**src/rtl/dca_row_merge_queue.sv**
```systemverilog
// Merges masked beats into a row accumulator and queues each closed row
// (row, byte strobe, info) in a small FIFO with registered head storage.
module dca_row_merge_queue #(
   parameter int BW_ROW     = 256,
   parameter int BW_INFO    = 16,
   parameter int DEPTH      = 4,
   parameter int DROP_EMPTY = 1
) (
   input  logic                         clk,
   input  logic                         rst,
   input  logic                         clear,
   input  logic                         enable,
   input  logic                         in_valid,
   output logic                         in_ready,
   input  logic [BW_ROW-1:0]            in_row,
   input  logic [BW_ROW-1:0]            in_bitmask,
   input  logic                         in_last,
   input  logic                         in_drop,
   input  logic [BW_INFO-1:0]           in_info,
   output logic                         out_valid,
   input  logic                         out_ready,
   output logic [BW_ROW-1:0]            out_row,
   output logic [BW_ROW/8-1:0]          out_wstrb,
   output logic [BW_INFO-1:0]           out_info,
   output logic [$clog2(DEPTH+1)-1:0]   count,
   output logic                         pending
);
   localparam int NB = BW_ROW/8;
   localparam int PW = $clog2(DEPTH);
   localparam int CW = $clog2(DEPTH+1);

   logic [BW_ROW-1:0]  acc_row_q, acc_row_d;
   logic [NB-1:0]      acc_wstrb_q, acc_wstrb_d;
   logic               pending_q, pending_d;
   logic [PW-1:0]      head_q, head_d, tail_q, tail_d;
   logic [CW-1:0]      count_q, count_d;
   logic [BW_ROW-1:0]  mem_row_q   [DEPTH];
   logic [NB-1:0]      mem_wstrb_q [DEPTH];
   logic [BW_INFO-1:0] mem_info_q  [DEPTH];

   logic [NB-1:0]      beat_strb, merged_strb;
   logic [BW_ROW-1:0]  merged_row;
   logic               accept, pop, push;

   // Byte strobe follows the lowest mask bit of each byte.
   always_comb begin
      beat_strb = '0;
      for (int i = 0; i < NB; i++) beat_strb[i] = in_bitmask[8*i];
   end

   assign in_ready    = enable & (count_q != CW'(DEPTH));
   assign out_valid   = (count_q != '0);
   assign accept      = in_valid & in_ready;
   assign pop         = out_valid & out_ready;
   assign merged_row  = (~in_bitmask & acc_row_q) | (in_bitmask & in_row);
   assign merged_strb = acc_wstrb_q | beat_strb;
   assign push        = accept & in_last & ~in_drop &
                        ~((DROP_EMPTY != 0) && (merged_strb == '0));

   always_comb begin
      acc_row_d   = acc_row_q;
      acc_wstrb_d = acc_wstrb_q;
      pending_d   = pending_q;
      head_d      = head_q;
      tail_d      = tail_q;
      count_d     = count_q;
      if (clear) begin
         acc_row_d   = '0;
         acc_wstrb_d = '0;
         pending_d   = 1'b0;
         head_d      = '0;
         tail_d      = '0;
         count_d     = '0;
      end else begin
         // acc_row survives a row close; only the strobe restarts.
         if (accept) begin
            acc_row_d   = merged_row;
            acc_wstrb_d = in_last ? '0 : merged_strb;
            pending_d   = ~in_last;
         end
         if (push) tail_d = tail_q + PW'(1);
         if (pop)  head_d = head_q + PW'(1);
         count_d = count_q + CW'(push) - CW'(pop);
      end
   end

   always_ff @(posedge clk) begin
      if (rst) begin
         acc_row_q   <= '0;
         acc_wstrb_q <= '0;
         pending_q   <= 1'b0;
         head_q      <= '0;
         tail_q      <= '0;
         count_q     <= '0;
         for (int i = 0; i < DEPTH; i++) begin
            mem_row_q[i]   <= '0;
            mem_wstrb_q[i] <= '0;
            mem_info_q[i]  <= '0;
         end
      end else begin
         acc_row_q   <= acc_row_d;
         acc_wstrb_q <= acc_wstrb_d;
         pending_q   <= pending_d;
         head_q      <= head_d;
         tail_q      <= tail_d;
         count_q     <= count_d;
         if (push && !clear) begin
            mem_row_q[tail_q]   <= merged_row;
            mem_wstrb_q[tail_q] <= merged_strb;
            mem_info_q[tail_q]  <= in_info;
         end
      end
   end

   assign out_row   = mem_row_q[head_q];
   assign out_wstrb = mem_wstrb_q[head_q];
   assign out_info  = mem_info_q[head_q];
   assign count     = count_q;
   assign pending   = pending_q;
endmodule

```
**config.mk**
```make
export PLATFORM = asap7
export DESIGN_NAME = dca_row_merge_queue
export DESIGN_NICKNAME = d
export VERILOG_FILES = /design/src/rtl/dca_row_merge_queue.sv
export SDC_FILE = /design/constraint.sdc
export NUM_CORES = 2
export LEC_CHECK = 0
export ABC_AREA = 0
export BUFFER_PORTS_ARGS = -buffer_cell BUFx2_ASAP7_75t_R
export CORE_ASPECT_RATIO = 0.9
export CORE_UTILIZATION = 46
export CORNER = WC
export CTS_BUF_LIST = BUFx4_ASAP7_75t_R BUFx8_ASAP7_75t_R BUFx16f_ASAP7_75t_R
export CTS_CLUSTER_DIAMETER = 5
export DETAILED_ROUTE_END_ITERATION = 16
export GPL_ROUTABILITY_DRIVEN = 0
export PLACE_DENSITY = 0.69
export SLEW_MARGIN = 15
export SYNTH_ARGS = -nofsm -noshare
export SYNTH_HDL_FRONTEND = slang
export SYNTH_SLANG_ARGS = --single-unit
```
**constraint.sdc**
```tcl
# times in ps, capacitances in fF
create_clock -name clk -period 779 [get_ports clk]
set_input_delay 38.95 -clock clk [delete_from_list [all_inputs] [get_ports clk]]
set_output_delay 38.95 -clock clk [all_outputs]
set_load 0.5 [all_outputs]
```
**asap7_excerpts/config.mk**
```make
# Some lines of asap7/config.mk
# A value set with ?= is a default, which the design's own settings replace.
export DONT_USE_CELLS          = *x1p*_ASAP7* *xp*_ASAP7*
export DONT_USE_CELLS          += SDF* ICG*
export PLACE_DENSITY ?= 0.60
export MIN_ROUTING_LAYER       ?= M2
export MIN_CLK_ROUTING_LAYER   ?= M4
export MAX_ROUTING_LAYER       ?= M7
```
**asap7_excerpts/tech.lef**
```lef
# Some lines of asap7/lef/asap7_tech_1x_201209.lef
LAYER M1
  TYPE ROUTING ;
  DIRECTION VERTICAL ;
  PITCH 0.036 ;
  WIDTH 0.018 ;
END M1
LAYER M2
  TYPE ROUTING ;
  DIRECTION HORIZONTAL ;
  WIDTH 0.018 ;
  PITCH 0.045 0.036 ;
END M2
LAYER M3
  TYPE ROUTING ;
  DIRECTION VERTICAL ;
  PITCH 0.036 ;
  WIDTH 0.018 ;
END M3
LAYER M4
  TYPE ROUTING ;
  DIRECTION HORIZONTAL ;
  PITCH 0.048 ;
  WIDTH 0.024 ;
END M4
LAYER M5
  TYPE ROUTING ;
  DIRECTION VERTICAL ;
  PITCH 0.048 ;
  WIDTH 0.024 ;
END M5
LAYER M6
  TYPE ROUTING ;
  DIRECTION HORIZONTAL ;
  PITCH 0.064 ;
  WIDTH 0.032 ;
END M6
LAYER M7
  TYPE ROUTING ;
  DIRECTION VERTICAL ;
  PITCH 0.064 ;
  WIDTH 0.032 ;
  TYPE ROUTING ;
  DIRECTION VERTICAL ;
END M7
# Some lines of asap7/lef/asap7sc7p5t_28_R_1x_220121a.lef
SITE asap7sc7p5t
  CLASS CORE ;
  SIZE 0.054 BY 0.270 ;
END asap7sc7p5t
```
**asap7_excerpts/setRC.tcl**
```tcl
# Some lines of asap7/setRC.tcl
# Resistance in kohm and capacitance in fF, per um of wire. Final timing uses extracted values instead.
set_layer_rc -layer M2 -resistance 4.62311E-02 -capacitance 1.84542E-01
set_layer_rc -layer M3 -resistance 3.63251E-02 -capacitance 1.53955E-01
set_layer_rc -layer M4 -resistance 2.03083E-02 -capacitance 1.89434E-01
set_layer_rc -layer M5 -resistance 1.93005E-02 -capacitance 1.71593E-01
set_layer_rc -layer M6 -resistance 1.18619E-02 -capacitance 1.76146E-01
set_layer_rc -layer M7 -resistance 1.25311E-02 -capacitance 1.47030E-01
set_wire_rc -signal -resistance 3.23151E-02 -capacitance 1.73323E-01
set_wire_rc -clock -resistance 5.13971E-02 -capacitance 1.44549E-01
```
**asap7_excerpts/cells.lib**
```liberty
/* An excerpt, not the whole library; the values are those that the flow read. It holds, for a
   selection of cell families, the type with the most total area after synthesis. Some cells of the
   worst setup path after layout are included. Some of that path's arcs have their delay table, with
   only the index points near the path's slews and loads. Where several tables fit an arc's edges,
   the slowest sets its delay; tables that set no delay on this path are left out. The other tables
   are samples, cut to their first index points. Units and nominal conditions, the same in each
   file, are given once. Everything else is left out. */
/* asap7/lib/NLDM/asap7sc7p5t_AO_RVT_SS_nldm_211120.lib.gz */
library (asap7sc7p5t_AO_RVT_SS_nldm_211120) {
  delay_model : table_lookup;
  capacitive_load_unit (1,ff);
  leakage_power_unit : "1pW";
  time_unit : "1ps";
  voltage_unit : "1V";
  nom_temperature : 100;
  nom_voltage : 0.63;
  operating_conditions (PVT_0P63V_100C) {
    process : 1;
    temperature : 100;
    voltage : 0.63;
  }
  lu_table_template (delay_template_7x7_x1) {
    variable_1 : input_net_transition;
    variable_2 : total_output_net_capacitance;
  }
  power_lut_template (power_template_7x7_x1) {
    variable_1 : input_transition_time;
    variable_2 : total_output_net_capacitance;
  }
  cell (AO21x1_ASAP7_75t_R) {
    area : 0.08748;
    leakage_power () {
      value : 1595.57;
    }
    pin (Y) {
      direction : output;
      function : "(A1 * A2) + (B)";
      max_capacitance : 46.08;
      timing () {
        related_pin : "B";
        timing_sense : positive_unate;
        timing_type : combinational;
        when : "(!A1 * A2)";
        cell_fall (delay_template_7x7_x1) {
          index_1 ("20, 40");
          index_2 ("1.44, 2.88");
          values ( \
            "39.5338, 47.4676", \
            "44.2429, 52.202" \
          );
        }
      }
      internal_power () {
        related_pin : "B";
        when : "(!A1 * !A2)";
        rise_power (power_template_7x7_x1) {
          index_1 ("5, 10, 20");
          index_2 ("0.72, 1.44, 2.88");
          values ( \
            "0.0825674, 0.085276, 0.087346", \
            "0.0801757, 0.0829891, 0.0852547", \
            "0.0757783, 0.0782676, 0.0810863" \
          );
        }
      }
    }
    pin (A1) {
      direction : input;
      capacitance : 0.514506;
    }
    pin (A2) {
      direction : input;
      capacitance : 0.528252;
    }
    pin (B) {
      direction : input;
      capacitance : 0.529141;
    }
  }
}
/* asap7/lib/NLDM/asap7sc7p5t_INVBUF_RVT_SS_nldm_220122.lib.gz */
library (asap7sc7p5t_INVBUF_RVT_SS_nldm_211120) {
  lu_table_template (delay_template_7x7_x1) {
    variable_1 : input_net_transition;
    variable_2 : total_output_net_capacitance;
  }
  cell (BUFx2_ASAP7_75t_R) {
    area : 0.0729;
    pin (Y) {
      direction : output;
      function : "A";
      max_capacitance : 92.16;
      timing () {
        related_pin : "A";
        timing_sense : positive_unate;
        timing_type : combinational;
        cell_fall (delay_template_7x7_x1) {
          index_1 ("20, 40");
          index_2 ("1.44, 2.88");
          values ( \
            "32.9584, 37.607", \
            "39.9892, 44.6455" \
          );
        }
      }
    }
    pin (A) {
      direction : input;
      capacitance : 0.5065;
    }
  }
  cell (BUFx3_ASAP7_75t_R) {
    area : 0.08748;
    pin (Y) {
      direction : output;
      function : "A";
      max_capacitance : 92.16;
      timing () {
        related_pin : "A";
        timing_sense : positive_unate;
        timing_type : combinational;
        cell_rise (delay_template_7x7_x1) {
          index_1 ("20, 40, 80");
          index_2 ("23.04, 46.08");
          values ( \
            "75.0318, 124.384", \
            "81.7746, 131.14", \
            "91.8163, 141.166" \
          );
        }
      }
    }
    pin (A) {
      direction : input;
      capacitance : 0.587707;
    }
  }
}
/* asap7/lib/NLDM/asap7sc7p5t_OA_RVT_SS_nldm_211120.lib.gz */
library (asap7sc7p5t_OA_RVT_SS_nldm_211120) {
  lu_table_template (delay_template_7x7_x1) {
    variable_1 : input_net_transition;
    variable_2 : total_output_net_capacitance;
  }
  cell (OA211x2_ASAP7_75t_R) {
    area : 0.11664;
    pin (Y) {
      direction : output;
      function : "(A1 * B * C) + (A2 * B * C)";
      max_capacitance : 92.16;
      timing () {
        related_pin : "B";
        timing_sense : positive_unate;
        timing_type : combinational;
        when : "(A1 * A2 * C)";
        cell_fall (delay_template_7x7_x1) {
          index_1 ("20, 40, 80");
          index_2 ("1.44, 2.88, 5.76");
          values ( \
            "57.5715, 63.7942, 73.5612", \
            "64.5959, 70.8144, 80.6286", \
            "79.7972, 85.8514, 95.6142" \
          );
        }
      }
    }
    pin (A1) {
      direction : input;
      capacitance : 0.452518;
    }
    pin (A2) {
      direction : input;
      capacitance : 0.481403;
    }
    pin (B) {
      direction : input;
      capacitance : 0.364942;
    }
    pin (C) {
      direction : input;
      capacitance : 0.375156;
    }
  }
}
/* asap7/lib/NLDM/asap7sc7p5t_SEQ_RVT_SS_nldm_220123.lib */
library (asap7sc7p5t_SEQ_RVT_SS_nldm_220123) {
  lu_table_template (delay_template_7x7) {
    variable_1 : input_net_transition;
    variable_2 : total_output_net_capacitance;
  }
  power_lut_template (passive_power_template_7x1) {
    variable_1 : input_transition_time;
  }
  cell (DFFHQNx1_ASAP7_75t_R) {
    area : 0.2916;
    leakage_power () {
      value : 3148.24;
    }
    pin (QN) {
      direction : output;
      function : "IQN";
      max_capacitance : 46.08;
    }
    pin (CLK) {
      direction : input;
      capacitance : 0.446638;
      internal_power () {
        when : "(!D * !QN)";
        fall_power (passive_power_template_7x1) {
          index_1 ("5, 10, 20");
          values ( \
            "0.451302, 0.449199, 0.445102" \
          );
        }
      }
    }
    pin (D) {
      direction : input;
      capacitance : 0.524726;
    }
    ff (IQN,IQNN) {
      clocked_on : "CLK";
      next_state : "!D";
    }
  }
  cell (DFFHQNx3_ASAP7_75t_R) {
    area : 0.32076;
    pin (QN) {
      direction : output;
      function : "IQN";
      max_capacitance : 92.16;
      timing () {
        related_pin : "CLK";
        timing_sense : non_unate;
        timing_type : rising_edge;
        cell_rise (delay_template_7x7) {
          index_1 ("5, 10, 20, 40");
          index_2 ("5.76, 11.52, 23.04");
          values ( \
            "105.17, 123.599, 153.114", \
            "106.985, 125.408, 154.928", \
            "110.678, 129.099, 158.621", \
            "117.481, 135.908, 165.425" \
          );
        }
      }
    }
    pin (CLK) {
      direction : input;
      capacitance : 0.447474;
    }
    pin (D) {
      direction : input;
      capacitance : 0.52504;
    }
    ff (IQN,IQNN) {
      clocked_on : "CLK";
      next_state : "!D";
    }
  }
}
/* asap7/lib/NLDM/asap7sc7p5t_SIMPLE_RVT_SS_nldm_211120.lib.gz */
library (asap7sc7p5t_SIMPLE_RVT_SS_nldm_211120) {
  lu_table_template (delay_template_7x7_x1) {
    variable_1 : input_net_transition;
    variable_2 : total_output_net_capacitance;
  }
  cell (NAND2x1_ASAP7_75t_R) {
    area : 0.08748;
    pin (Y) {
      direction : output;
      function : "(!A) + (!B)";
      max_capacitance : 46.08;
      timing () {
        related_pin : "B";
        timing_sense : negative_unate;
        timing_type : combinational;
        cell_fall (delay_template_7x7_x1) {
          index_1 ("160, 320");
          index_2 ("0.72, 1.44");
          values ( \
            "28.3729, 38.0318", \
            "34.65, 47.8183" \
          );
        }
      }
    }
    pin (A) {
      direction : input;
      capacitance : 0.924899;
    }
    pin (B) {
      direction : input;
      capacitance : 0.924444;
    }
  }
  cell (NOR2x1_ASAP7_75t_R) {
    area : 0.08748;
    leakage_power () {
      value : 1352.53;
    }
    pin (Y) {
      direction : output;
      function : "(!A * !B)";
      max_capacitance : 46.08;
    }
    pin (A) {
      direction : input;
      capacitance : 0.940205;
    }
    pin (B) {
      direction : input;
      capacitance : 0.955654;
    }
  }
}
```
* The excerpt's cells in the synthesized netlist
** Cells by type
- DFFHQNx1 :: count 1514, area of all instances 441.482 um^2
- AO21x1 :: count 1171, area of all instances 102.439 um^2
- NOR2x1 :: count 902, area of all instances 78.907 um^2
- BUFx2 :: count 939, area of all instances 68.453 um^2
- OA211x2 :: count 560, area of all instances 65.318 um^2
- NAND2x1 :: count 596, area of all instances 52.138 um^2
- BUFx3 :: count 71, area of all instances 6.211 um^2
- other types (24) :: count 2964, area of all instances 292.985 um^2
- all cells :: count 8717, area of all instances 1107.934 um^2

* Cell delays on the worst setup path of the routed design
Loads are pin plus wire capacitance. Wire resistance can move a delay away from a plain table lookup.
** Launch
- Kind :: register -> output
- Clock arrival at the launching flip-flop :: 150.7 ps
** Arcs
- DFFHQNx3 :: arc CLK to QN, transitions rise to rise, wire delay to the input 0.0 ps, input slew 14.9 ps, output load 20.46 fF, arc delay 148.2 ps, arrival at the output 298.9 ps
- BUFx12 :: arc A to Y, transitions rise to rise, wire delay to the input 3.7 ps, input slew 134.6 ps, output load 15.05 fF, arc delay 72.3 ps, arrival at the output 374.8 ps
- BUFx3 :: arc A to Y, transitions rise to rise, wire delay to the input 10.0 ps, input slew 46.7 ps, output load 33.96 fF, arc delay 99.3 ps, arrival at the output 484.1 ps
- NAND2x1 :: arc B to Y, transitions rise to fall, wire delay to the input 18.1 ps, input slew 188.9 ps, output load 0.49 fF, arc delay 26.2 ps, arrival at the output 528.4 ps
- OA211x2 :: arc B to Y, transitions fall to fall, wire delay to the input 0.0 ps, input slew 38.2 ps, output load 0.59 fF, arc delay 60.3 ps, arrival at the output 588.7 ps
- AO21x1 :: arc B to Y, transitions fall to fall, wire delay to the input 0.0 ps, input slew 23.7 ps, output load 2.12 fF, arc delay 43.9 ps, arrival at the output 632.7 ps
- BUFx2 :: arc A to Y, transitions fall to fall, wire delay to the input 0.6 ps, input slew 30.6 ps, output load 0.77 fF, arc delay 34.5 ps, arrival at the output 667.8 ps
** End of the path
- Data arrival time :: 667.9 ps
- Data required time :: 740.0 ps
- Path slack :: 72.2 ps

==> flow_metrics.env <==
export IMPL_rows=172
export IMPL_routed_wl_um=30100
export IMPL_synthAdderAreaFrac_pct=0.0184
export IMPL_worstRegToRegCells=8
export IMPL_worst_r2r_setup_slack_ps=84
export IMPL_track_usage_pct=13.4
export IMPL_leakage_nw=20400
export IMPL_relSlewSlack_pct=13.7
export IMPL_grt_overflow_total=0
export IMPL_io_pins=846
export IMPL_postCtsSetupBuffers=0
export IMPL_tritoncts="done"
export IMPL_status="finished, final reports clean"
export IMPL_crit_end="out_row[239]"
export IMPL_clock_latency_ps=157
export IMPL_period_share_pct=90.7
export IMPL_clkSinkCount=1514
export IMPL_areaGrowthSynthToFinish_pct=22.2
export IMPL_worst_path_max_delay_cell="DFFHQNx3"
export IMPL_min_path_cells=6
export IMPL_synthesis_nets=9254
export IMPL_wl_per_cell_um=2.66
export IMPL_synth_xor_area_share_pct=0.0579
export IMPL_syn_area_mm2=0.00111
export IMPL_die_w_um=53.7
export IMPL_dp_cells=9305
export IMPL_reg2reg_from="acc_wstrb_q[31]"
export IMPL_path_class="reg -> out"
export IMPL_worstPathArrival_ps=668
export IMPL_fin_nets=11200
export IMPL_setup_viol=0
export IMPL_drive_gt1_share_pct=40.9
export IMPL_vias_per_cell=7.93
export IMPL_crit_required_ps=740
export IMPL_finalCriticalPeriod_ps=707
export IMPL_drt_first_pass_iters=6
export IMPL_drtIter0Drc=1646
export IMPL_synth_seq_cells=1514
export IMPL_finalSetupTns_ps=0
export IMPL_dieArea_mm2=0.00261
export IMPL_cts_root_buffer="BUFx16f"
export IMPL_fin_total_pwr_mw=4.89
export IMPL_die_h_um=48.6
export IMPL_start_util_pct=46.2
export IMPL_r2r_end="mem_row_q[0][140]"
export IMPL_hp_start="in_bitmask[13]"
export IMPL_finClkSkew_ps=28.3
export IMPL_synth_flop_cell="DFFHQNx1"
export IMPL_worst_pin_slew_ps=276
export IMPL_grt_pass1_vias=81800
export IMPL_hpwl_um=18300
export IMPL_path_clk_slew_ps=17
export IMPL_syn_area_per_cell_um2=0.127
export IMPL_path_max_fanout=40
export IMPL_synth_compound_area_share_pct=35.5
export IMPL_hold_viol_final=0
export IMPL_instances_no_fill=11300
export IMPL_slowest_delay_ps=148
export IMPL_grt_start_max_net_pins=84
export IMPL_finalMaxSlewViolations=0
export IMPL_rsz0062_at_grt="false"
export IMPL_pwr_density_cell_mw_per_mm2=3610
export IMPL_clk_path_buf_depth=3
export IMPL_final_util_pct=56.4
export IMPL_drc=0
export IMPL_io_buffers=845
export IMPL_ant_nets=0
export IMPL_grt_pass1_wl_um=45300
export IMPL_synthSimpleGateAreaFrac_pct=14.9
export IMPL_cp_start_kind="register"
export IMPL_peakVddDrop_mv=2.23
export IMPL_dr_total_vias=89900
export IMPL_end_kind="primary output"
export IMPL_core_area_mm2=0.00240
export IMPL_cts_inserted_buffers=200
export IMPL_yosysWarnings=1
export IMPL_ys_types=31
export IMPL_ys_async_sr_fraction_pct=0
export IMPL_maxCapViolations=0
export IMPL_htreeDepth=4
export IMPL_fillers=11400
export IMPL_hold_path_class="in -> reg"
export IMPL_synth_comb_area_leader="compound AO/OA/AOI/OAI gates"
export IMPL_max_freq_mhz=1410
export IMPL_path_cells="BUFx12 > BUFx3 > NAND2x1 > OA211x2 > AO21x1 > BUFx2"
export IMPL_antenna_cells=0
export IMPL_ys_seq_area_share_pct=39.8
export IMPL_netlist_instances=8717
worst max-delay path, delay by kind of cell, from the launching register on:
| kind | cells | cell delay [ps] |
|---|---|---|
| AO/OA/AOI/OAI | 2 | 104 |
| flip-flops | 1 | 148 |
| AND/OR/NAND/NOR | 1 | 26 |
| buffers and inverters | 3 | 206 |
sequential cells by signal, summed over array words and instances (netlist names), named ones only:
name and flops:
mem_row_q 1024, mem_wstrb_q 128, pending 1, acc_row_q 256, acc_wstrb_q 32, mem_info_q 64, head_q 2, count 3
tail_q 2
how the worst min path moves through the flow:
| stage | slack (ps) | endpoint |
|---|---|---|
| after global placement | 76 | mem_row_q[3][248] |
| after floorplan | 56 | mem_info_q[1][15] |
| final | 15 | mem_row_q[3][13] |
| after CTS | 0.1 | mem_row_q[2][140] |
| after global routing | 7 | mem_row_q[2][9] |
| after detailed placement | 77 | mem_row_q[3][251] |
timing repair:
action                                  4_1_cts  5_1_grt
hold buffers                               1649        0
endpoints found under the hold margin      1481        0
gates resized for setup                       0        0
endpoints found under the setup margin        0        0
cells by family (layout without fill, tap and decap cells):
logic type               after synthesis  in the layout
AO/OA/AOI/OAI                       3609           3609
flip-flops                          1514           1514
AND/OR/NAND/NOR                     1883           1883
buffers and inverters               1706           3813
adder cells (fa/ha/maj)                1              1
XOR/XNOR                               4              4
report_power, final:
| part | internal [mW] | switching, mW |
|---|---|---|
| Combinational | 0.157 | 0.184 |
| Sequential | 1.85 | 0.0129 |
| Clock | 1.70 | 0.963 |
| Total | 3.71 | 1.16 |
cells in the mapped netlist, types with 2 or more instances:
| library cell | count | area share [%] |
|---|---|---|
| AND3x1 | 307 | 2.4 |
| BUFx4f | 19 | 0.20 |
| AOI21x1 | 4 | 0.042 |
| XNOR2x2 | 3 | 0.043 |
| BUFx2 | 939 | 6.2 |
| INVx1 | 676 | 2.7 |
| OR4x1 | 6 | 0.055 |
| NAND3x1 | 2 | 0.029 |
| AOI22x1 | 256 | 3.4 |
| OR3x1 | 39 | 0.31 |
| OAI22x1 | 304 | 4.0 |
| AO21x1 | 1171 | 9.2 |
| AND2x2 | 20 | 0.16 |
| OA21x2 | 690 | 6.4 |
| AND4x1 | 4 | 0.037 |
| AO31x2 | 3 | 0.063 |
| AO221x1 | 11 | 0.14 |
| NOR2x1 | 902 | 7.1 |
| OAI21x1 | 609 | 6.4 |
| BUFx3 | 71 | 0.56 |
| OA211x2 | 560 | 5.9 |
| DFFHQNx1 | 1514 | 40 |
| NAND2x1 | 596 | 4.7 |
| AND5x1 | 3 | 0.032 |
| NAND2x2 | 2 | 0.026 |
routing by layer:
| layer | global-route usage [%] | vias to the layer above | share of wire (%) | wire, um |
|---|---|---|---|---|
| M7 | 0.0778 | - | 0.070 | 21 |
| M6 | 0 | 2 | 0.0033 | 1 |
| M5 | 3.05 | 14 | 3.5 | 1060 |
| M4 | 4.20 | 1002 | 14 | 4100 |
| M3 | 27.3 | 6525 | 48 | 14600 |
| M2 | 30.9 | 48800 | 35 | 10400 |
| M1 | - | 33600 | - | - |
stage by stage:
step                      setup WS (ps)  area [um^2]  hold slack, ps
final                              72.2         1350            15.3
after global routing               41.3         1350            6.73
after CTS                          54.3         1350          0.0992
after detailed placement           85.2         1130            76.7
after global placement             90.7         1130            76.0
after floorplan                     148         1110            56.1
placed cells by master, fill, tap and decap left out, types with 4 or more instances in the layout:
master	count
BUFx2	2576
DFFHQNx1	1511
AO21x1	1170
NOR2x1	901
OA21x2	690
INVx1	674
OAI21x1	609
NAND2x1	596
OA211x2	560
AND3x1	307
OAI22x1	304
AOI22x1	256
BUFx16f	228
BUFx6f	67
BUFx5	57
BUFx3	45
OR3x1	39
INVx2	29
BUFx8	27
INVx3	25
AND2x2	20
BUFx4	17
INVx5	16
INVx6	13
AO221x1	11
CKINVDCx5p33	10
OR4x1	6
CKINVDCx8	6
CKINVDCx20	5
CKINVDCx6p67	5
AOI21x1	4
AND4x1	4
final cells by class:
| type | count | area, um^2 | share of cell area [%] |
|---|---|---|---|
| tap | 518 | 15.1 | 1.12 |
| clock inverter | 116 | 19.0 | 1.40 |
| clock buffer | 263 | 76.9 | 5.68 |
| sequential | 1514 | 442 | 32.6 |
| inverter | 677 | 29.7 | 2.19 |
| multi-input combinational | 5497 | 560 | 41.4 |
| timing repair buffer | 2757 | 212 | 15.6 |
Note: power is estimated with default switching activity, not from simulation.
